The PDK used here is ASAP7 with modified .lib files: the timing, capacitance and power values were changed, while the .lef, .gds and wire RC files are unchanged. All results below are for the modified .lib, and differ from what the original PDK gives.

## src/rtl/hier_child_sequencer.sv

```systemverilog
// Start/wait controller for one hierarchy node: issues start pulses to enabled children
// sequentially (index order) or all at once, with per-child or per-run timeout reporting.
module hier_child_sequencer #(
    parameter int  NUM_CHILD = 5,
    parameter int  TIMEOUT_W = 8,
    localparam int IDX_W     = (NUM_CHILD > 1) ? $clog2(NUM_CHILD) : 1
) (
    input  logic                 clk,
    input  logic                 rst,
    input  logic                 start_i,
    input  logic                 mode_i,
    input  logic [NUM_CHILD-1:0] enable_mask_i,
    input  logic [TIMEOUT_W-1:0] timeout_cfg_i,
    output logic [NUM_CHILD-1:0] child_start_o,
    input  logic [NUM_CHILD-1:0] child_done_i,
    output logic                 busy_o,
    output logic                 done_o,
    output logic [NUM_CHILD-1:0] status_o,
    output logic [IDX_W-1:0]     cur_idx_o
);

    localparam int PTR_W = IDX_W + 1;

    typedef enum logic [2:0] {
        IDLE,
        SCAN,
        ISSUE,
        WAIT,
        FINISH
    } state_t;

    state_t               state, state_n;
    logic                 mode, mode_n;
    logic [NUM_CHILD-1:0] mask, mask_n;
    logic [TIMEOUT_W-1:0] limit, limit_n;
    logic [TIMEOUT_W-1:0] cnt, cnt_n;
    logic [PTR_W-1:0]     ptr, ptr_n;
    logic [IDX_W-1:0]     cur, cur_n;
    logic [NUM_CHILD-1:0] sticky, sticky_n;
    logic [NUM_CHILD-1:0] status, status_n;

    logic                 found;
    logic [IDX_W-1:0]     found_idx;
    logic [NUM_CHILD-1:0] cur_onehot;
    logic [TIMEOUT_W-1:0] cnt_inc;
    logic                 timeout_hit;
    logic                 seq_done;
    logic [NUM_CHILD-1:0] par_sticky;
    logic                 par_all_done;
    logic [PTR_W-1:0]     ptr_adv;

    // Pointer is one bit wider than the index so that "past the last child" is representable
    // and terminates the run instead of wrapping back to child 0.
    always_comb begin
        found     = 1'b0;
        found_idx = '0;
        for (int i = 0; i < NUM_CHILD; i++) begin
            if (!found && mask[i] && (PTR_W'(i) >= ptr)) begin
                found     = 1'b1;
                found_idx = IDX_W'(i);
            end
        end
    end

    always_comb begin
        cur_onehot = '0;
        for (int i = 0; i < NUM_CHILD; i++) begin
            cur_onehot[i] = (cur == IDX_W'(i));
        end
    end

    assign cnt_inc      = cnt + TIMEOUT_W'(1);
    assign timeout_hit  = (limit != '0) && (cnt_inc == limit);
    assign seq_done     = |(child_done_i & cur_onehot);
    assign par_sticky   = sticky | (child_done_i & mask);
    assign par_all_done = ((par_sticky & mask) == mask);
    assign ptr_adv      = {1'b0, cur} + PTR_W'(1);

    always_comb begin
        state_n       = state;
        mode_n        = mode;
        mask_n        = mask;
        limit_n       = limit;
        cnt_n         = cnt;
        ptr_n         = ptr;
        cur_n         = cur;
        sticky_n      = sticky;
        status_n      = status;
        child_start_o = '0;

        case (state)
            IDLE: begin
                cur_n = '0;
                if (start_i) begin
                    mode_n   = mode_i;
                    mask_n   = enable_mask_i;
                    limit_n  = timeout_cfg_i;
                    status_n = '0;
                    ptr_n    = '0;
                    state_n  = SCAN;
                end
            end

            SCAN: begin
                if (mode) begin
                    state_n = (|mask) ? ISSUE : FINISH;
                end else if (found) begin
                    cur_n   = found_idx;
                    state_n = ISSUE;
                end else begin
                    state_n = FINISH;
                end
            end

            ISSUE: begin
                child_start_o = mode ? mask : cur_onehot;
                cnt_n         = '0;
                sticky_n      = '0;
                state_n       = WAIT;
            end

            WAIT: begin
                cnt_n = cnt_inc;
                if (!mode) begin
                    // A done arriving in the limit cycle takes precedence over the timeout.
                    if (seq_done) begin
                        ptr_n   = ptr_adv;
                        state_n = SCAN;
                    end else if (timeout_hit) begin
                        status_n = status | cur_onehot;
                        ptr_n    = ptr_adv;
                        state_n  = SCAN;
                    end
                end else begin
                    sticky_n = par_sticky;
                    if (par_all_done) begin
                        state_n = FINISH;
                    end else if (timeout_hit) begin
                        status_n = mask & ~par_sticky;
                        state_n  = FINISH;
                    end
                end
            end

            FINISH: begin
                cur_n   = '0;
                state_n = IDLE;
            end

            default: begin
                state_n = IDLE;
            end
        endcase
    end

    always_ff @(posedge clk) begin
        if (rst) begin
            state  <= IDLE;
            mode   <= 1'b0;
            mask   <= '0;
            limit  <= '0;
            cnt    <= '0;
            ptr    <= '0;
            cur    <= '0;
            sticky <= '0;
            status <= '0;
        end else begin
            state  <= state_n;
            mode   <= mode_n;
            mask   <= mask_n;
            limit  <= limit_n;
            cnt    <= cnt_n;
            ptr    <= ptr_n;
            cur    <= cur_n;
            sticky <= sticky_n;
            status <= status_n;
        end
    end

    assign busy_o    = (state != IDLE);
    assign done_o    = (state == FINISH);
    assign status_o  = status;
    assign cur_idx_o = cur;

endmodule

```

## config.mk

```make
export PLATFORM = asap7
export DESIGN_NAME = hier_child_sequencer
export DESIGN_NICKNAME = d
export VERILOG_FILES = /design/src/rtl/hier_child_sequencer.sv
export SDC_FILE = /design/constraint.sdc
export NUM_CORES = 1
export LEC_CHECK = 0
export ABC_CLOCK_PERIOD_IN_PS = 330
export BC_NLDM_LIB_FILES = /design/modified/asap7sc7p5t_AO_RVT_FF_nldm_211120.lib /design/modified/asap7sc7p5t_INVBUF_RVT_FF_nldm_220122.lib /design/modified/asap7sc7p5t_OA_RVT_FF_nldm_211120.lib /design/modified/asap7sc7p5t_SIMPLE_RVT_FF_nldm_211120.lib /design/modified/asap7sc7p5t_SEQ_RVT_FF_nldm_220123.lib
export BUFFER_PORTS_ARGS = -buffer_cell BUFx2_ASAP7_75t_R
export CAP_MARGIN = 20
export CORE_MARGIN = 1
export CORE_UTILIZATION = 36
export CORNER = BC
export DETAILED_ROUTE_END_ITERATION = 8
export PLACE_DENSITY_LB_ADDON = 0.3
export RECOVER_POWER = 100
export REMOVE_ABC_BUFFERS = 1
export SETUP_SLACK_MARGIN = 40.0
export SLEW_MARGIN = 15
export SYNTH_ARGS = -nofsm -noshare
export SYNTH_HDL_FRONTEND = slang
export SYNTH_SLANG_ARGS = --single-unit
```

## constraint.sdc

```tcl
# times in ps, capacitances in fF
create_clock -name clk -period 330 [get_ports clk]
set_clock_uncertainty 15 [all_clocks]
set_input_delay 66 -clock clk [delete_from_list [all_inputs] [get_ports clk]]
set_output_delay 66 -clock clk [all_outputs]
set_load 3 [all_outputs]
```

## asap7_excerpts/config.mk

```make
# Some lines of asap7/config.mk
# The design's config.mk overrides what is set with ?=.
export DONT_USE_CELLS          = *x1p*_ASAP7* *xp*_ASAP7*
export DONT_USE_CELLS          += SDF* ICG*
export IO_PLACER_H             ?= M4
export IO_PLACER_V             ?= M5
export MIN_ROUTING_LAYER       ?= M2
export MIN_CLK_ROUTING_LAYER   ?= M4
export MAX_ROUTING_LAYER       ?= M7
```

## asap7_excerpts/tech.lef

```lef
# Some lines of asap7/lef/asap7_tech_1x_201209.lef
LAYER M2
  TYPE ROUTING ;
  DIRECTION HORIZONTAL ;
  WIDTH 0.018 ;
  PITCH 0.045 0.036 ;
END M2
LAYER M3
  TYPE ROUTING ;
  DIRECTION VERTICAL ;
  PITCH 0.036 ;
  WIDTH 0.018 ;
END M3
LAYER M4
  TYPE ROUTING ;
  DIRECTION HORIZONTAL ;
  PITCH 0.048 ;
  WIDTH 0.024 ;
END M4
LAYER M5
  TYPE ROUTING ;
  DIRECTION VERTICAL ;
  PITCH 0.048 ;
  WIDTH 0.024 ;
END M5
LAYER M6
  TYPE ROUTING ;
  DIRECTION HORIZONTAL ;
  PITCH 0.064 ;
  WIDTH 0.032 ;
END M6
LAYER M7
  TYPE ROUTING ;
  DIRECTION VERTICAL ;
  PITCH 0.064 ;
  WIDTH 0.032 ;
  TYPE ROUTING ;
  DIRECTION VERTICAL ;
END M7
# Some lines of asap7/lef/asap7sc7p5t_28_R_1x_220121a.lef
SITE asap7sc7p5t
  CLASS CORE ;
  SIZE 0.054 BY 0.270 ;
END asap7sc7p5t
```

## asap7_excerpts/setRC.tcl

```tcl
# Some lines of asap7/setRC.tcl
# kohm/um and fF/um, for estimates until the routed wires are extracted.
set_layer_rc -layer M2 -resistance 4.62311E-02 -capacitance 1.84542E-01
set_layer_rc -layer M3 -resistance 3.63251E-02 -capacitance 1.53955E-01
set_layer_rc -layer M4 -resistance 2.03083E-02 -capacitance 1.89434E-01
set_layer_rc -layer M5 -resistance 1.93005E-02 -capacitance 1.71593E-01
set_layer_rc -layer M6 -resistance 1.18619E-02 -capacitance 1.76146E-01
set_layer_rc -layer M7 -resistance 1.25311E-02 -capacitance 1.47030E-01
set_wire_rc -signal -resistance 3.23151E-02 -capacitance 1.73323E-01
set_wire_rc -clock -resistance 5.13971E-02 -capacitance 1.44549E-01
```

## asap7_excerpts/modified/cells.lib

```liberty
/* Modified .lib (not the original ASAP7 values) */
/* An excerpt, not the whole library; the values are the modified ones that the flow read. It holds,
   for a selection of cell families, the type with the most instances after synthesis of run 1. Some
   cells of the worst setup path after synthesis of run 1 are included. Some of that path's arcs
   have their delay table, with only the index points near the path's slews and loads. Where several
   tables fit an arc's edges, the slowest sets its delay; tables that set no delay on this path are
   left out. Further tables are examples, with their first few index points only. All files have the
   units and conditions of the first. Other cells, attributes and tables are omitted. */
/* /design/modified/asap7sc7p5t_AO_RVT_FF_nldm_211120.lib (modified) */
library (asap7sc7p5t_AO_RVT_FF_nldm_211120) {
  delay_model : table_lookup;
  capacitive_load_unit (1,ff);
  leakage_power_unit : "1pW";
  time_unit : "1ps";
  voltage_unit : "1V";
  nom_voltage : 0.77;
  lu_table_template (delay_template_7x7_x1) {
    variable_1 : input_net_transition;
    variable_2 : total_output_net_capacitance;
  }
  cell (AO21x1_ASAP7_75t_R) {
    area : 0.08748;
    leakage_power () {
      value : 72.1733;
    }
    pin (Y) {
      direction : output;
      function : "(A1 * A2) + (B)";
      timing () {
        related_pin : "A1";
        timing_sense : positive_unate;
        timing_type : combinational;
        cell_rise (delay_template_7x7_x1) {
          index_1 ("5, 10, 20");
          index_2 ("0.72, 1.44, 2.88");
          values ( \
            "7.50636, 8.89112, 11.3714", \
            "8.04084, 9.42786, 11.9049", \
            "8.92576, 10.3382, 12.8415" \
          );
        }
      }
    }
    pin (A1) {
      direction : input;
      capacitance : 0.613808;
    }
    pin (A2) {
      direction : input;
      capacitance : 0.627831;
    }
    pin (B) {
      direction : input;
      capacitance : 0.628118;
    }
  }
}
/* /design/modified/asap7sc7p5t_INVBUF_RVT_FF_nldm_220122.lib (modified) */
library (asap7sc7p5t_INVBUF_RVT_FF_nldm_211120) {
  lu_table_template (delay_template_7x7_x1) {
    variable_1 : input_net_transition;
    variable_2 : total_output_net_capacitance;
  }
  power_lut_template (power_template_7x7_x1) {
    variable_1 : input_transition_time;
    variable_2 : total_output_net_capacitance;
  }
  cell (BUFx2_ASAP7_75t_R) {
    area : 0.0729;
    leakage_power () {
      value : 68.7131;
    }
    pin (Y) {
      direction : output;
      function : "A";
      timing () {
        related_pin : "A";
        timing_sense : positive_unate;
        timing_type : combinational;
        cell_rise (delay_template_7x7_x1) {
          index_1 ("5, 10, 20, 40");
          index_2 ("2.88, 5.76, 11.52");
          values ( \
            "10.905, 13.8578, 19.445", \
            "12.011, 14.9656, 20.5518", \
            "13.9681, 16.9152, 22.5006", \
            "16.6925, 19.6493, 25.288" \
          );
        }
      }
      internal_power () {
        related_pin : "A";
        rise_power (power_template_7x7_x1) {
          index_1 ("5, 10, 20");
          index_2 ("1.44, 2.88, 5.76");
          values ( \
            "0.229813, 0.240301, 0.251432", \
            "0.222934, 0.232066, 0.242663", \
            "0.217094, 0.223474, 0.22915" \
          );
        }
      }
    }
    pin (A) {
      direction : input;
      capacitance : 0.421241;
    }
  }
  cell (INVx1_ASAP7_75t_R) {
    area : 0.04374;
    leakage_power () {
      value : 20.5482;
    }
    pin (Y) {
      direction : output;
      function : "!A";
      timing () {
        related_pin : "A";
        timing_sense : negative_unate;
        timing_type : combinational;
        cell_fall (delay_template_7x7_x1) {
          index_1 ("5, 10, 20");
          index_2 ("2.88, 5.76, 11.52");
          values ( \
            "6.81054, 11.4794, 20.7936", \
            "7.95879, 12.5822, 21.879", \
            "10.0512, 14.8744, 24.1048" \
          );
        }
      }
    }
    pin (A) {
      direction : input;
      capacitance : 0.512787;
    }
  }
}
/* /design/modified/asap7sc7p5t_OA_RVT_FF_nldm_211120.lib (modified) */
library (asap7sc7p5t_OA_RVT_FF_nldm_211120) {
  lu_table_template (delay_template_7x7_x1) {
    variable_1 : input_net_transition;
    variable_2 : total_output_net_capacitance;
  }
  power_lut_template (power_template_7x7_x1) {
    variable_1 : input_transition_time;
    variable_2 : total_output_net_capacitance;
  }
  cell (OA211x2_ASAP7_75t_R) {
    area : 0.11664;
    leakage_power () {
      value : 60.4285;
    }
    pin (Y) {
      direction : output;
      function : "(A1 * B * C) + (A2 * B * C)";
      timing () {
        related_pin : "C";
        timing_sense : positive_unate;
        timing_type : combinational;
        when : "(A1 * !A2 * B)";
        cell_rise (delay_template_7x7_x1) {
          index_1 ("5, 10");
          index_2 ("1.44, 2.88");
          values ( \
            "12.9174, 14.7615", \
            "13.4177, 15.2615" \
          );
        }
      }
      internal_power () {
        related_pin : "C";
        when : "(!A1 * A2 * B)";
        rise_power (power_template_7x7_x1) {
          index_1 ("5, 10, 20");
          index_2 ("1.44, 2.88");
          values ( \
            "0.183822, 0.188627", \
            "0.182117, 0.18676", \
            "0.180001, 0.183924" \
          );
        }
      }
    }
    pin (A1) {
      direction : input;
      capacitance : 0.38964;
    }
    pin (A2) {
      direction : input;
      capacitance : 0.410702;
    }
    pin (B) {
      direction : input;
      capacitance : 0.314652;
    }
    pin (C) {
      direction : input;
      capacitance : 0.322028;
    }
  }
}
/* /design/modified/asap7sc7p5t_SIMPLE_RVT_FF_nldm_211120.lib (modified) */
library (asap7sc7p5t_SIMPLE_RVT_FF_nldm_250407) {
  lu_table_template (delay_template_7x7) {
    variable_1 : input_net_transition;
    variable_2 : total_output_net_capacitance;
  }
  cell (AND3x1_ASAP7_75t_R) {
    area : 0.08748;
    cell_leakage_power : 39.979;
    leakage_power () {
      value : 39.979;
    }
    pin (Y) {
      direction : output;
      function : "(A * B * C)";
      timing () {
        related_pin : "A";
        timing_sense : positive_unate;
        timing_type : combinational;
        cell_rise (delay_template_7x7) {
          index_1 ("5, 10, 20");
          index_2 ("0.72, 1.44, 2.88");
          values ( \
            "14.7516, 17.1492, 21.2431", \
            "15.9277, 18.3119, 22.3994", \
            "18.2589, 20.6556, 24.756" \
          );
        }
      }
    }
    pin (A) {
      direction : input;
      capacitance : 0.56839;
    }
    pin (B) {
      direction : input;
      capacitance : 0.532829;
    }
    pin (C) {
      direction : input;
      capacitance : 0.561513;
    }
  }
  cell (NAND2x1_ASAP7_75t_R) {
    area : 0.08748;
    cell_leakage_power : 81.7855;
    leakage_power () {
      value : 81.7855;
    }
    pin (Y) {
      direction : output;
      function : "(!A) + (!B)";
      timing () {
        related_pin : "B";
        timing_sense : negative_unate;
        timing_type : combinational;
        cell_rise (delay_template_7x7) {
          index_1 ("5, 10");
          index_2 ("0.72, 1.44");
          values ( \
            "6.10502, 8.14585", \
            "7.64779, 9.71806" \
          );
        }
      }
    }
    pin (A) {
      direction : input;
      capacitance : 1.0574;
    }
    pin (B) {
      direction : input;
      capacitance : 1.05894;
    }
  }
  cell (NOR2x1_ASAP7_75t_R) {
    area : 0.08748;
    cell_leakage_power : 28.8999;
    leakage_power () {
      value : 28.8999;
    }
    pin (Y) {
      direction : output;
      function : "(!A * !B)";
      timing () {
        related_pin : "A";
        timing_sense : negative_unate;
        timing_type : combinational;
        cell_rise (delay_template_7x7) {
          index_1 ("5, 10, 20");
          index_2 ("0.72, 1.44, 2.88");
          values ( \
            "4.39324, 5.61638, 8.0087", \
            "5.18236, 6.44454, 8.84883", \
            "6.199, 7.70387, 10.3754" \
          );
        }
      }
    }
    pin (A) {
      direction : input;
      capacitance : 1.10033;
    }
    pin (B) {
      direction : input;
      capacitance : 1.11523;
    }
  }
  cell (OR3x1_ASAP7_75t_R) {
    area : 0.08748;
    cell_leakage_power : 45.8682;
    leakage_power () {
      value : 45.8682;
    }
    pin (Y) {
      direction : output;
      function : "(A) + (B) + (C)";
      timing () {
        related_pin : "C";
        timing_sense : positive_unate;
        timing_type : combinational;
        cell_fall (delay_template_7x7) {
          index_1 ("10, 20, 40");
          index_2 ("1.44, 2.88");
          values ( \
            "15.0791, 17.8469", \
            "16.1782, 18.9473", \
            "17.8912, 20.7403" \
          );
        }
      }
    }
    pin (A) {
      direction : input;
      capacitance : 0.53603;
    }
    pin (B) {
      direction : input;
      capacitance : 0.502813;
    }
    pin (C) {
      direction : input;
      capacitance : 0.52994;
    }
  }
  cell (XNOR2x2_ASAP7_75t_R) {
    area : 0.16038;
    cell_leakage_power : 111.143;
    leakage_power () {
      value : 111.143;
    }
    pin (Y) {
      direction : output;
      function : "(A * B) + (!A * !B)";
      timing () {
        related_pin : "A";
        timing_sense : non_unate;
        timing_type : combinational;
        cell_rise (delay_template_7x7) {
          index_1 ("5, 10");
          index_2 ("1.44, 2.88, 5.76");
          values ( \
            "15.1368, 16.792, 19.7637", \
            "15.9802, 17.6394, 20.608" \
          );
        }
      }
    }
    pin (A) {
      direction : input;
      capacitance : 1.08224;
    }
    pin (B) {
      direction : input;
      capacitance : 1.01434;
    }
  }
}
/* /design/modified/asap7sc7p5t_SEQ_RVT_FF_nldm_220123.lib (modified) */
library (asap7sc7p5t_SEQ_RVT_FF_nldm_220123) {
  lu_table_template (delay_template_7x7) {
    variable_1 : input_net_transition;
    variable_2 : total_output_net_capacitance;
  }
  power_lut_template (passive_power_template_7x1) {
    variable_1 : input_transition_time;
  }
  cell (DFFHQNx1_ASAP7_75t_R) {
    area : 0.2916;
    leakage_power () {
      value : 165.768;
    }
    pin (QN) {
      direction : output;
      function : "IQN";
      timing () {
        related_pin : "CLK";
        timing_sense : non_unate;
        timing_type : rising_edge;
        cell_rise (delay_template_7x7) {
          index_1 ("5, 10");
          index_2 ("0.72, 1.44");
          values ( \
            "31.0545, 34.1193", \
            "32.5016, 35.5298" \
          );
        }
      }
    }
    pin (CLK) {
      direction : input;
      capacitance : 0.50113;
      internal_power () {
        when : "(!D * !QN)";
        fall_power (passive_power_template_7x1) {
          index_1 ("5, 10");
          values ( \
            "0.554753, 0.550275" \
          );
        }
      }
    }
    pin (D) {
      direction : input;
      capacitance : 0.596496;
    }
    ff (IQN,IQNN) {
      clocked_on : "CLK";
      next_state : "!D";
    }
  }
}
```

The following results are with the modified .lib, not the original.
=== Word level (Yosys, flattened, before mapping) ===
Index checks and enable logic that the tools add are counted.

* Add/subtract/negate cells: 2
* Order comparisons: 5
* Equal/unequal tests: 21
* Muxes and demuxes: 39
* Bitwise operators: 7
* Reduce and logical (&&, ||, !) cells: 30

{| class="wikitable"
|+ Operators with widths
! cell !! number
|-
| $mux 5 || 9
|-
| $mux 3 || 14
|-
| $and 5x5->5 || 4
|-
| $pmux 5 s2 || 2
|-
| $mux 4 || 4
|-
| $pmux 8 s2 || 1
|-
| $eq 3x2->1 const B || 4
|-
| $ne 2x2->1 const B || 6
|-
| $pmux 3 s4 || 1
|-
| $logic_and 1x1->1 || 10
|-
| $or 5x5->5 || 2
|-
| $reduce_or 5->1 || 2
|-
| $ne 3x3->1 const B || 3
|-
| $add 8x1->8 const B || 1
|-
| $eq 8x8->1 || 1
|-
| $ge 1x4->1 const A || 2
|-
| $ge 2x4->1 const A || 2
|-
| $ne 4x4->1 const B || 2
|-
| $pmux 4 s2 || 1
|-
| $reduce_bool 8->1 || 1
|-
| $eq 3x1->1 const B || 2
|-
| $eq 3x3->1 const B || 2
|-
| $logic_not 3->1 || 2
|-
| $mux 1 || 6
|-
| other kinds (13) || 20
|}

* Register bits: 42
* Output and inout bits: 15
* Word-level logic and storage cells: 113

=== Depth between registers and ports, before layout ===
Gate-level depths: netlist of run 1.

* Depth after elaboration: 22
* Gate-level depth with buffers: 10
* Depth with buffers taken out: 7

=== Least setup slack after synthesis of run 1 ===
Ideal clock, no wire load.

* Path type: register to output
* Start point: register cur[2], in the netlist cur_idx_o[2]
* End point: output child_start_o[1]
* Data arrival time: 106.7 ps
* Required time: 249.0 ps
* Slack: 142.3 ps
* Cell stages (with the launch flop): 7
* Path buffers: 2
* Cells stage by stage: DFFHQNx1 > BUFx2 > INVx1 > OR3x1 > NAND2x1 > OA211x2 > BUFx2

* Longest elaborated chain between the ends: 3

{| class="wikitable"
|+ Ends and longest elaborated chain
! item !! RTL line !! text
|-
| from (decl) || 38 || <nowiki>logic [IDX_W-1:0] cur, cur_n;</nowiki>
|-
| from (signal assigned) || 174 || <nowiki>cur <= cur_n;</nowiki>
|-
| $eq 3x1->1 || 68 || <nowiki>cur_onehot[i] = (cur == IDX_W'(i));</nowiki>
|-
| $mux 5 || 116 || <nowiki>child_start_o = mode ? mask : cur_onehot;</nowiki>
|-
| $mux 5 || 91 || <nowiki>case (state)</nowiki>
|-
| to (decl) || 14 || <nowiki>output logic [NUM_CHILD-1:0] child_start_o,</nowiki>
|}

No other way between the ends.

=== Worst setup path after layout of run 1 ===
* Start point: register state[1]
* End point: output child_start_o[1]

* Longest elaborated chain between the ends: 2

{| class="wikitable"
|+ Ends and longest elaborated chain
! item !! RTL line !! text
|-
| from (decl) || 32 || <nowiki>state_t state, state_n;</nowiki>
|-
| from (signal assigned) || 168 || <nowiki>state <= state_n;</nowiki>
|-
| $eq 3x2->1 || 91 ||
|-
| $mux 5 || 91 ||
|}

No other way between the ends.

=== Cells and area after synthesis of run 1, for the excerpt's cell types ===
{| class="wikitable"
|+ Cells by type
! library cell !! number !! total area (sq um)
|-
| DFFHQNx1 || 42 || 12.247
|-
| BUFx2 || 39 || 2.843
|-
| INVx1 || 38 || 1.662
|-
| AO21x1 || 26 || 2.274
|-
| OA211x2 || 24 || 2.799
|-
| NOR2x1 || 23 || 2.012
|-
| AND3x1 || 22 || 1.925
|-
| NAND2x1 || 18 || 1.575
|-
| OR3x1 || 15 || 1.312
|-
| XNOR2x2 || 9 || 1.443
|-
| types not in the excerpt (22) || 93 || 11.372
|-
| total || 349 || 41.466
|}

=== Cell delays on the worst setup path before layout of run 1 ===
Ideal clock, no wire load.

* Path type: register to output
* Clock arrival at the launching flip-flop: 0.0 ps

{| class="wikitable"
|+ Arcs
! library cell !! pins !! edges !! input slew (ps) !! fanout !! load (fF) !! cell delay (ps)
|-
| DFFHQNx1 || CLK to QN || rise to rise || 0.0 || 2 || 0.91 || 30.4
|-
| BUFx2 || A to Y || rise to rise || 12.8 || 10 || 6.69 || 16.4
|-
| INVx1 || A to Y || rise to fall || 16.4 || 5 || 5.75 || 14.0
|-
| OR3x1 || C to Y || fall to fall || 21.3 || 2 || 1.69 || 16.8
|-
| NAND2x1 || B to Y || fall to rise || 8.7 || 1 || 0.32 || 6.1
|-
| OA211x2 || C to Y || rise to rise || 9.4 || 1 || 0.42 || 12.1
|-
| BUFx2 || A to Y || rise to rise || 4.6 || 1 || 3.00 || 10.9
|}

* Data arrival time: 106.7 ps
* Required time: 249.0 ps
* Slack: 142.3 ps

The following results are with the modified .lib, not the original.
==> results of run 1 <==
-- through the flow --
step / utilization / hold slack [ps] / total power, W / setup WS [ps]
floorplan: - / 13.8 / 0.000324 / 119
global placement: 0.379 / 15.1 / 0.000359 / 99.4
detailed placement: 0.379 / 14.9 / 0.000359 / 97.8
CTS: 0.388 / 15.6 / 0.000470 / 85.8
global route: 0.388 / 16.7 / 0.000485 / 79.3
finish: 0.388 / 16.1 / 0.000467 / 85.6
-- how the worst max path moves through the flow --
stage | start | slack (ps) | end
2_1_floorplan | state[1]$_SDFFE_PP0P_ | 119 | status_o[2]$_SDFFE_PP0P_
3_3_place_gp | state[1]$_SDFFE_PP0P_ | 99 | status_o[2]$_SDFFE_PP0P_
3_5_place_dp | state[1]$_SDFFE_PP0P_ | 98 | status_o[2]$_SDFFE_PP0P_
4_1_cts | state[1]$_SDFFE_PP0P_ | 86 | child_start_o[1]
5_1_grt | state[1]$_SDFFE_PP0P_ | 79 | child_start_o[1]
6_report | state[1]$_SDFFE_PP0P_ | 86 | child_start_o[1]
-- cell usage after synthesis (all sizes together) (3+ instances only) --
cell    count
AND2        8
AND3       22
AND4        8
AO21       26
AOI21       5
AOI221      5
BUF        46
DFFHQN     42
INV        38
NAND2      19
NOR2       23
NOR3        3
OA21       23
OA211      24
OAI21       5
OAI22       5
OR2         5
OR3        15
OR4         7
XNOR2      11
-- power by group through the flow --
stage          Combinational, W  Clock [W]  Sequential [W]
2_1_floorplan          0.000133          0        0.000191
3_3_place_gp           0.000163          0        0.000196
3_5_place_dp           0.000163          0        0.000196
4_1_cts                0.000164   0.000115        0.000191
5_1_grt                0.000172   0.000121        0.000193
6_report               0.000163   0.000113        0.000191
-- area by class of cell --
type	count	area (sq um)	share of cell area
Clock inverter	3	0.510	0.0117
Sequential cell	42	12.2	0.281
Tap cell	78	2.27	0.0521
Multi-Input combinational cell	223	23.8	0.546
Timing Repair Buffer	36	2.62	0.0601
Inverter	38	1.66	0.0381
Clock buffer	5	0.510	0.0117
-- registers in the layout (all words and copies together) (netlist names) --
| register | cells |
|---|---|
| sticky | 5 |
| state | 3 |
| mask | 5 |
| cur_idx_o | 3 |
| mode | 1 |
| ptr | 4 |
| status_o | 5 |
| cnt | 8 |
| limit | 8 |
-- cells by family after synthesis --
group / count (synthesis)
buffers and inverters: 84
AND/OR/NAND/NOR: 111
flip-flops: 42
XOR/XNOR: 13
AO/OA/AOI/OAI: 99
-- routing by layer --
metal  global-route usage  share of wire
M4                 0.0171          0.082
M7                      0              0
M5                 0.0159          0.019
M6                      0              0
M3                  0.128           0.47
M2                  0.157           0.43
-- worst max-delay path, delay by kind of cell, from the launching register on --
kind | cells | cell delay, ps
DFF | 1 | 51
and+or+nand+nor | 1 | 40
AOI/OAI and AO/OA | 1 | 18
buffers and inverters | 2 | 21
==> flow_summary.toml, run 1 <==
[clock_network]
clock_latency_ps = 31
h-tree-depth = 2
cts_hold_buf = 0
ctsResizeCount = 0
cts_tree = "built"
cts-root-buf = "BUFx4"
clock_sinks = 42
cts_buffers = 5
clk_pin_slew_ps = 15
cts_setup_buffers = 0
clock_path_buffers = 2

[global_route]
grtUsageTotal = 0.0653
grt_pass1_wl_mm = 1.37
grt_pass1_vias = 2684
grt-ovfl-total = 0
grt_max_degree = 26

[synthesis]
synthXorXnorAreaFrac = 0.0510
yosysTopAreaCell = "DFFHQNx1"
postSynthCellCount = 349
synth_comb_area_leader = "compound AO/OA/AOI/OAI gates"
synth_top_area_share = 0.295
ys_top_cells_by_area = "DFFHQNx1 (30%), BUFx2 (6.9%), OA211x2 (6.8%)"
syn_area_sq_um = 41.5
yosys.area_share.simple = 0.248
ys_ff_latch = 42
syn_avg_cell_area_sq_um = 0.119
ys_types = 32
ys_warn_count = 1
yosys.area_share.adder = 0
synthArstFlopShare = 0
synth_compound_area_frac = 0.276
ys_seq_area_frac = 0.295
synth_ff_type = "DFFHQNx1"

[power_and_ir_drop]
pwr-share-comb = 0.349
power_leakage_nw = 20.9
power_density_mw_per_mm2 = 10700
swShare = 0.380
p_sw_w = 0.000177
power.internal_w = 0.000290
ir_drop_uv = 3360
power_frac_seq = 0.409
pwr-share-clk = 0.242

[job]
drv_cap = 0

[sta]
maxSlewHeadroom = 0.693
maxSlewViolCount = 0
hold_violations = 0
setup_viol = 0
post-route-period-util = 0.741
setup_tns_ps = 0
period_minus_slack_ps = 244
rsz0062_at_grt = "false"
maxClockFrequency_ghz = 4.09
tightest_slew_ps = 98.1

[cells_and_area]
area_growth_pct = 5.24
nNetsFinal = 368
layoutNonFillerInstCount = 425
n_antenna_cell = 0
layout_common_cells = "DFFHQNx1 (42), INVx1 (38), BUFx2 (36)"
drive_gt1_frac = 0.343
final_area_sq_um = 43.6
nFillCells = 581
final_common_cell = "DFFHQNx1"

[drt]
wl_m3_um = 400
wl_m2_um = 363
route.m4.wl_um = 70
ant_nets = 0
drt_iter0_drc = 67
routed_wl_um = 851
viasPerCell = 6.88
first_pass_iters = 4
dr_total_vias = 2926
route.detailed.drc = 0
wire_per_inst_um = 2.00

[critical_path]
worstReg2RegStart = "state[1]$_SDFFE_PP0P_"
max_stage_delay_ps = 51
crit_path_start_kind = "flop"
crit_type = "reg2out"
arrival_ps = 163
r2r_cells = 6
reg2reg_slack_ps = 97
regToRegEndpoint = "status_o[4]$_SDFFE_PP0P_"
cp_data_required_time_ps = 249
critPathSlowestCell = "DFFHQNx1"
crit_chain = "INVx1, AND3x1, OA211x2, BUFx2"
worstSetupEndpointType = "output pin"
path_max_fanout = 11

[floorplanning]
start_util = 0.368
design.core.area_sq_um = 113
die_area_sq_um = 162
die_h_um = 12.7
dieWidth_um = 12.7
io_pins = 37
row_count = 39

[placement]
io_buffers = 36
finalWeightedCongestion = 0.548
dp.final_hpwl_um = 653
dpl.cell_count = 417
dpl_cell_area_sq_um = 42.7

[min_path]
min_path_type = "reg2reg"
whs_endpoint = "ptr[2]$_SDFFE_PP0P_"
min_from = "ptr[2]$_SDFFE_PP0P_"
min_path_cells = 1

[status]
status = "completed"
No activity file was read; power rests on OpenSTA's default activity.
==> run 2, diff against run 1 <==
ABC_CLOCK_PERIOD_IN_PS = 240   (was 330)
clock period = 240 ps   (was 330 ps; I/O delays follow)
The following results are with the modified .lib, not the original.
==> run 2 against run 1 <==
  * Die area did not move
  * Global-route usage rose by 0.15 points
  * Clock power rose by 31%
  * Critical path depth fell by 1
  * Design area rose by 4.6%
  * Combinational power rose by 58%
  * Cell count rose by 5.9%
  * Non-clock buffer count rose by 25
==> flow_summary.toml, run 2 (synthesis results as in run 1) <==
[status]
status = "completed"

[power_and_ir_drop]
power.internal_w = 0.000411
ir_drop_uv = 3300
pwr-share-comb = 0.392
power_frac_seq = 0.383
power_density_mw_per_mm2 = 14400
power_leakage_nw = 23.6
p_sw_w = 0.000245
pwr-share-clk = 0.226
swShare = 0.373

[critical_path]
r2r_cells = 8
arrival_ps = 145
path_max_fanout = 11
reg2reg_slack_ps = 40
regToRegEndpoint = "status_o[3]$_SDFFE_PP0P_"
cp_num_buf_inv = 2
crit_chain = "AND3x1, INVx1, BUFx2"
cp_data_required_time_ps = 177
worstReg2RegStart = "cnt[0]$_SDFFE_PP0P_"
crit_path_start_kind = "flop"
worstSetupEndpointType = "output pin"
max_stage_delay_ps = 46
critPathSlowestCell = "DFFHQNx1"
crit_type = "reg2out"
critical-path-top-delay-family = "flip-flops"

[floorplanning]
start_util = 0.368
die_area_sq_um = 162
die_h_um = 12.7
row_count = 39
dieWidth_um = 12.7
design.core.area_sq_um = 113
io_pins = 37

[clock_network]
h-tree-depth = 2
clock_path_buffers = 2
cts_tree = "built"
clk_pin_slew_ps = 15
cts_buffers = 5
cts_hold_buf = 0
clock_latency_ps = 31
cts-root-buf = "BUFx4"
clock_sinks = 42

[sta]
rsz0062_at_grt = "true"
maxSlewHeadroom = 0.811
hold_violations = 0
post-route-period-util = 0.867
maxClockFrequency_ghz = 4.81
setup_tns_ps = 0
maxSlewViolCount = 0
hold_ws_ps = 11.4
setup_viol = 0
tightest_slew_ps = 60.5
period_minus_slack_ps = 208

[min_path]
min_from = "timeout_cfg_i[5]"
min_path_type = "in2reg"
min_path_cells = 2
whs_endpoint = "limit[5]$_SDFFE_PP0P_"

[cells_and_area]
final_common_cell = "BUFx2"
drive_gt1_frac = 0.409
fin_util = 0.406
largestRegisters = "cnt (8), limit (8)"
layout_common_cells = "BUFx2 (43), INVx1 (38), DFFHQNx1 (35)"
nFillCells = 601
n_antenna_cell = 0
area_growth_pct = 10.1
nNetsFinal = 393

[drt]
wire_per_inst_um = 1.97
wl_m3_um = 427
first_pass_iters = 3
drt_iter0_drc = 33
viasPerCell = 6.88
route.m4.wl_um = 70
ant_nets = 0
routed_wl_um = 887
route.detailed.drc = 0
wl_m2_um = 370
dr_total_vias = 3097
top_layer = "M5"

[global_route]
grtUsageTotal = 0.0668
grt-ovfl-total = 0
grt_pass1_vias = 2804
grt_max_degree = 25
grt_pass1_wl_mm = 1.41

[placement]
io_buffers = 36
dp.final_hpwl_um = 659
finalWeightedCongestion = 0.556

[job]
drv_cap = 0
run 2: timing repair:
item	CTS	global route
pin swaps	0	2
hold endpoints to repair	0	0
endpoints found under the setup margin	14	11
resized for setup	9	4
setup buffers	12	7
run 2: worst max-delay path by stage:
| stage | start | endpoint | slack (ps) | cells after the start |
|---|---|---|---|---|
| 6_report | state[2]$_SDFFE_PP0P_ | busy_o | 32 | 3 |
| 3_3_place_gp | cnt[1]$_SDFFE_PP0P_ | status_o[1]$_SDFFE_PP0P_ | 35 | 7 |
| 3_5_place_dp | cnt[1]$_SDFFE_PP0P_ | status_o[3]$_SDFFE_PP0P_ | 33 | 7 |
| 5_1_grt | state[2]$_SDFFE_PP0P_ | busy_o | 26 | 3 |
| 2_1_floorplan | state[1]$_SDFFE_PP0P_ | status_o[2]$_SDFFE_PP0P_ | 29 | 6 |
| 4_1_cts | cnt[2]$_SDFFE_PP0P_ | status_o[3]$_SDFFE_PP0P_ | 41 | 7 |
run 2: metrics by stage:
step | setup slack [ps] | total power, W | std cells | area [sq um]
final | 32.0 | 0.000656 | 450 | 45.7
after floorplan | 28.7 | 0.000446 | 303 | 37.8
after detailed placement | 33.2 | 0.000500 | 423 | 43.2
after global routing | 26.0 | 0.000679 | 450 | 45.7
after CTS | 41.5 | 0.000661 | 443 | 45.4
after global placement | 35.0 | 0.000499 | 423 | 43.2
run 2: final cells by class:
class                   instances  area [sq um]  area share
clock inverters                 3         0.233     0.00511
flip-flops and latches         42          12.3       0.270
inverters                      38          1.66      0.0364
clock buffers                   5         0.510      0.0112
repair buffers                 61          4.71       0.103
well taps                      78          2.27      0.0498
multi-input cells             223          23.9       0.524
run 2: per-layer routing:
| layer | global-route usage | vias to the layer above |
|---|---|---|
| M1 | - | 1221 |
| M6 | 0 | 0 |
| M7 | 0 | - |
| M2 | 0.156 | 1705 |
| M4 | 0.0198 | 24 |
| M3 | 0.133 | 147 |
| M5 | 0.0156 | 0 |
run 2: power groups by stage:
| stage | Sequential (W) | Combinational (W) | Clock, W |
|---|---|---|---|
| floorplan | 0.000263 | 0.000183 | 0 |
| global placement | 0.000266 | 0.000234 | 0 |
| detailed placement | 0.000265 | 0.000235 | 0 |
| CTS | 0.000252 | 0.000259 | 0.000149 |
| global route | 0.000253 | 0.000270 | 0.000156 |
| finish | 0.000251 | 0.000257 | 0.000148 |
run 2: worst reg2reg max path, stage by stage (launching register included):
cell      delay [ps]
DFFHQNx1          38
BUFx2             12
OR4x1             28
XNOR2x1           10
AND4x1            21
AND4x1            23
AO21x1            18
NAND2x1           20
AOI221x1           9
==> run 3, diff against run 2 <==
ABC_CLOCK_PERIOD_IN_PS = 260   (was 240)
clock period = 260 ps   (was 240 ps; I/O delays follow)
The following results are with the modified .lib, not the original.
==> run 3 against run 2 <==
  * Sequential power is 5% lower
  * Routed wire length is 4.5% lower
  * Global-route usage is 0.18 points lower
  * Register-to-register slack better by 8 ps
  * Count of clock-buffer cells in the layout stayed put
  * Die area stayed put
  * Critical endpoint is now child_start_o[4]
  * First-iteration DRC count is 6.1% higher
  * Utilization is 1.7 points lower
  * Power is 10% lower
  * Clock power is 9% lower
  * Highest routed layer unchanged
  * Cell count is 4.4% lower
==> flow_summary.toml, run 3 (synthesis results as in run 1) <==
[placement]
dpl_cell_area_sq_um = 43.0
dp.final_hpwl_um = 633
io_buffers = 36
finalWeightedCongestion = 0.569

[critical_path]
crit_path_start_kind = "flop"
path_max_fanout = 11
cp_num_buf_inv = 1
arrival_ps = 159
cp_data_required_time_ps = 193
crit_type = "reg2out"
critPathSlowestCell = "DFFHQNx1"
crit_chain = "AND3x1, OA211x2, BUFx2"
critical-path-top-delay-family = "flip-flops"
max_stage_delay_ps = 51
worstSetupEndpointType = "output pin"

[cells_and_area]
layout_common_cells = "DFFHQNx1 (41), INVx1 (38), BUFx2 (37)"
area_growth_pct = 5.62
regArea_sq_um = 12.3
drive_gt1_frac = 0.355
n_antenna_cell = 0
multi_input_area_sq_um = 23.8
largestRegisters = "cnt (8), limit (8)"
nNetsFinal = 373
final_common_cell = "DFFHQNx1"
nFillCells = 567
final_area_sq_um = 43.8
fin_util = 0.389

[clock_network]
cts_hold_buf = 0
clk_pin_slew_ps = 16
h-tree-depth = 2
clock_sinks = 42
cts_tree = "built"
clock_path_buffers = 2
cts-root-buf = "BUFx4"
cts_buffers = 5
clock_latency_ps = 31

[sta]
maxSlewViolCount = 0
tightest_slew_ps = 62.9
period_minus_slack_ps = 226
hold_violations = 0
maxSlewHeadroom = 0.803
maxClockFrequency_ghz = 4.42
post-route-period-util = 0.870
setup_viol = 0
rsz0062_at_grt = "false"
setup_tns_ps = 0

[power_and_ir_drop]
ir_drop_uv = 3440
power_density_mw_per_mm2 = 13500
power_leakage_nw = 21.3

[drt]
ant_nets = 0
drt_iter0_drc = 35
route.m4.wl_um = 74
wl_m2_um = 372
dr_total_vias = 3020
route.detailed.drc = 0
viasPerCell = 7.02
wl_m3_um = 380
wire_per_inst_um = 1.97
first_pass_iters = 3
routed_wl_um = 847

[global_route]
grt_pass1_wl_mm = 1.37
grt_pass1_vias = 2717
grt_max_degree = 25
grt-ovfl-total = 0
grtUsageTotal = 0.0650

[status]
status = "completed"

[floorplanning]
die_area_sq_um = 162
die_h_um = 12.7
row_count = 39
design.core.area_sq_um = 113
dieWidth_um = 12.7
io_pins = 37
start_util = 0.368

[min_path]
min_path_type = "in2reg"

[job]
drv_cap = 0
run 3: changes by cell type in the layout (fill, tap and decap cells not counted), sizes merged:
cell,before,now
BUF,66,46
run 3: worst reg2reg max path, stage delays in order, from the launching register on:
cell and delay [ps]:
DFFHQNx1 55, OR4x1 33, XNOR2x1 10, AND4x1 20, AND4x1 23, AO21x1 18
NAND2x1 21, AOI221x1 9
run 3: path summary, 6_finish.rpt:
| path | start | to | slack [ps] | depth (start not counted) |
|---|---|---|---|---|
| worst min register to register | ptr[2]$_SDFFE_PP0P_ | ptr[2]$_SDFFE_PP0P_ | 16 | 1 |
| worst max register to register | cnt[1]$_SDFFE_PP0P_ | status_o[1]$_SDFFE_PP0P_ | 48 | 7 |
| worst max-delay path | state[0]$_SDFFE_PP0P_ | child_start_o[4] | 34 | 3 |
| worst min-delay path | timeout_cfg_i[5] | limit[5]$_SDFFE_PP0P_ | 15 | 2 |
run 3: area by class of cell:
| type | instances | share of cell area |
|---|---|---|
| Clock inverter | 3 | 0.00533 |
| Multi-Input combinational cell | 223 | 0.544 |
| Timing Repair Buffer | 41 | 0.0696 |
| Tap cell | 78 | 0.0519 |
| Sequential cell | 42 | 0.280 |
| Inverter | 38 | 0.0379 |
| Clock buffer | 5 | 0.0117 |
run 3: repair_timing:
action                                  4_1_cts  5_1_grt
gates cloned                                  0        0
endpoints found under the setup margin        5        6
setup buffers                                 0        1
gates resized for setup                       3        3
endpoints found under the hold margin         0        0
run 3: metrics by stage:
stage / hold WS [ps] / power (W) / std cells / setup slack [ps]
detailed placement: 15.4 / 0.000460 / 421 / 52.4
global route: 13.8 / 0.000611 / 430 / 26.6
floorplan: 13.8 / 0.000411 / 303 / 48.7
finish: 15.1 / 0.000590 / 430 / 33.9
global placement: 16.3 / 0.000460 / 421 / 53.9
CTS: 15.6 / 0.000593 / 429 / 41.6
run 3: layer usage:
layer | GRT usage | vias up | share of wire
M7 | 0 | - | 0
M6 | 0 | 0 | 0
M5 | 0.0171 | 0 | 0.024
M4 | 0.0188 | 20 | 0.087
M3 | 0.116 | 161 | 0.45
M2 | 0.167 | 1657 | 0.44
M1 | - | 1182 | -
run 3: power by group:
group / internal, W / switching [W] / leakage [nW]
registers: 0.000210 / 0.0000280 / 7.58
clock network: 0.0000531 / 0.0000820 / 0.403
logic: 0.000105 / 0.000111 / 13.3
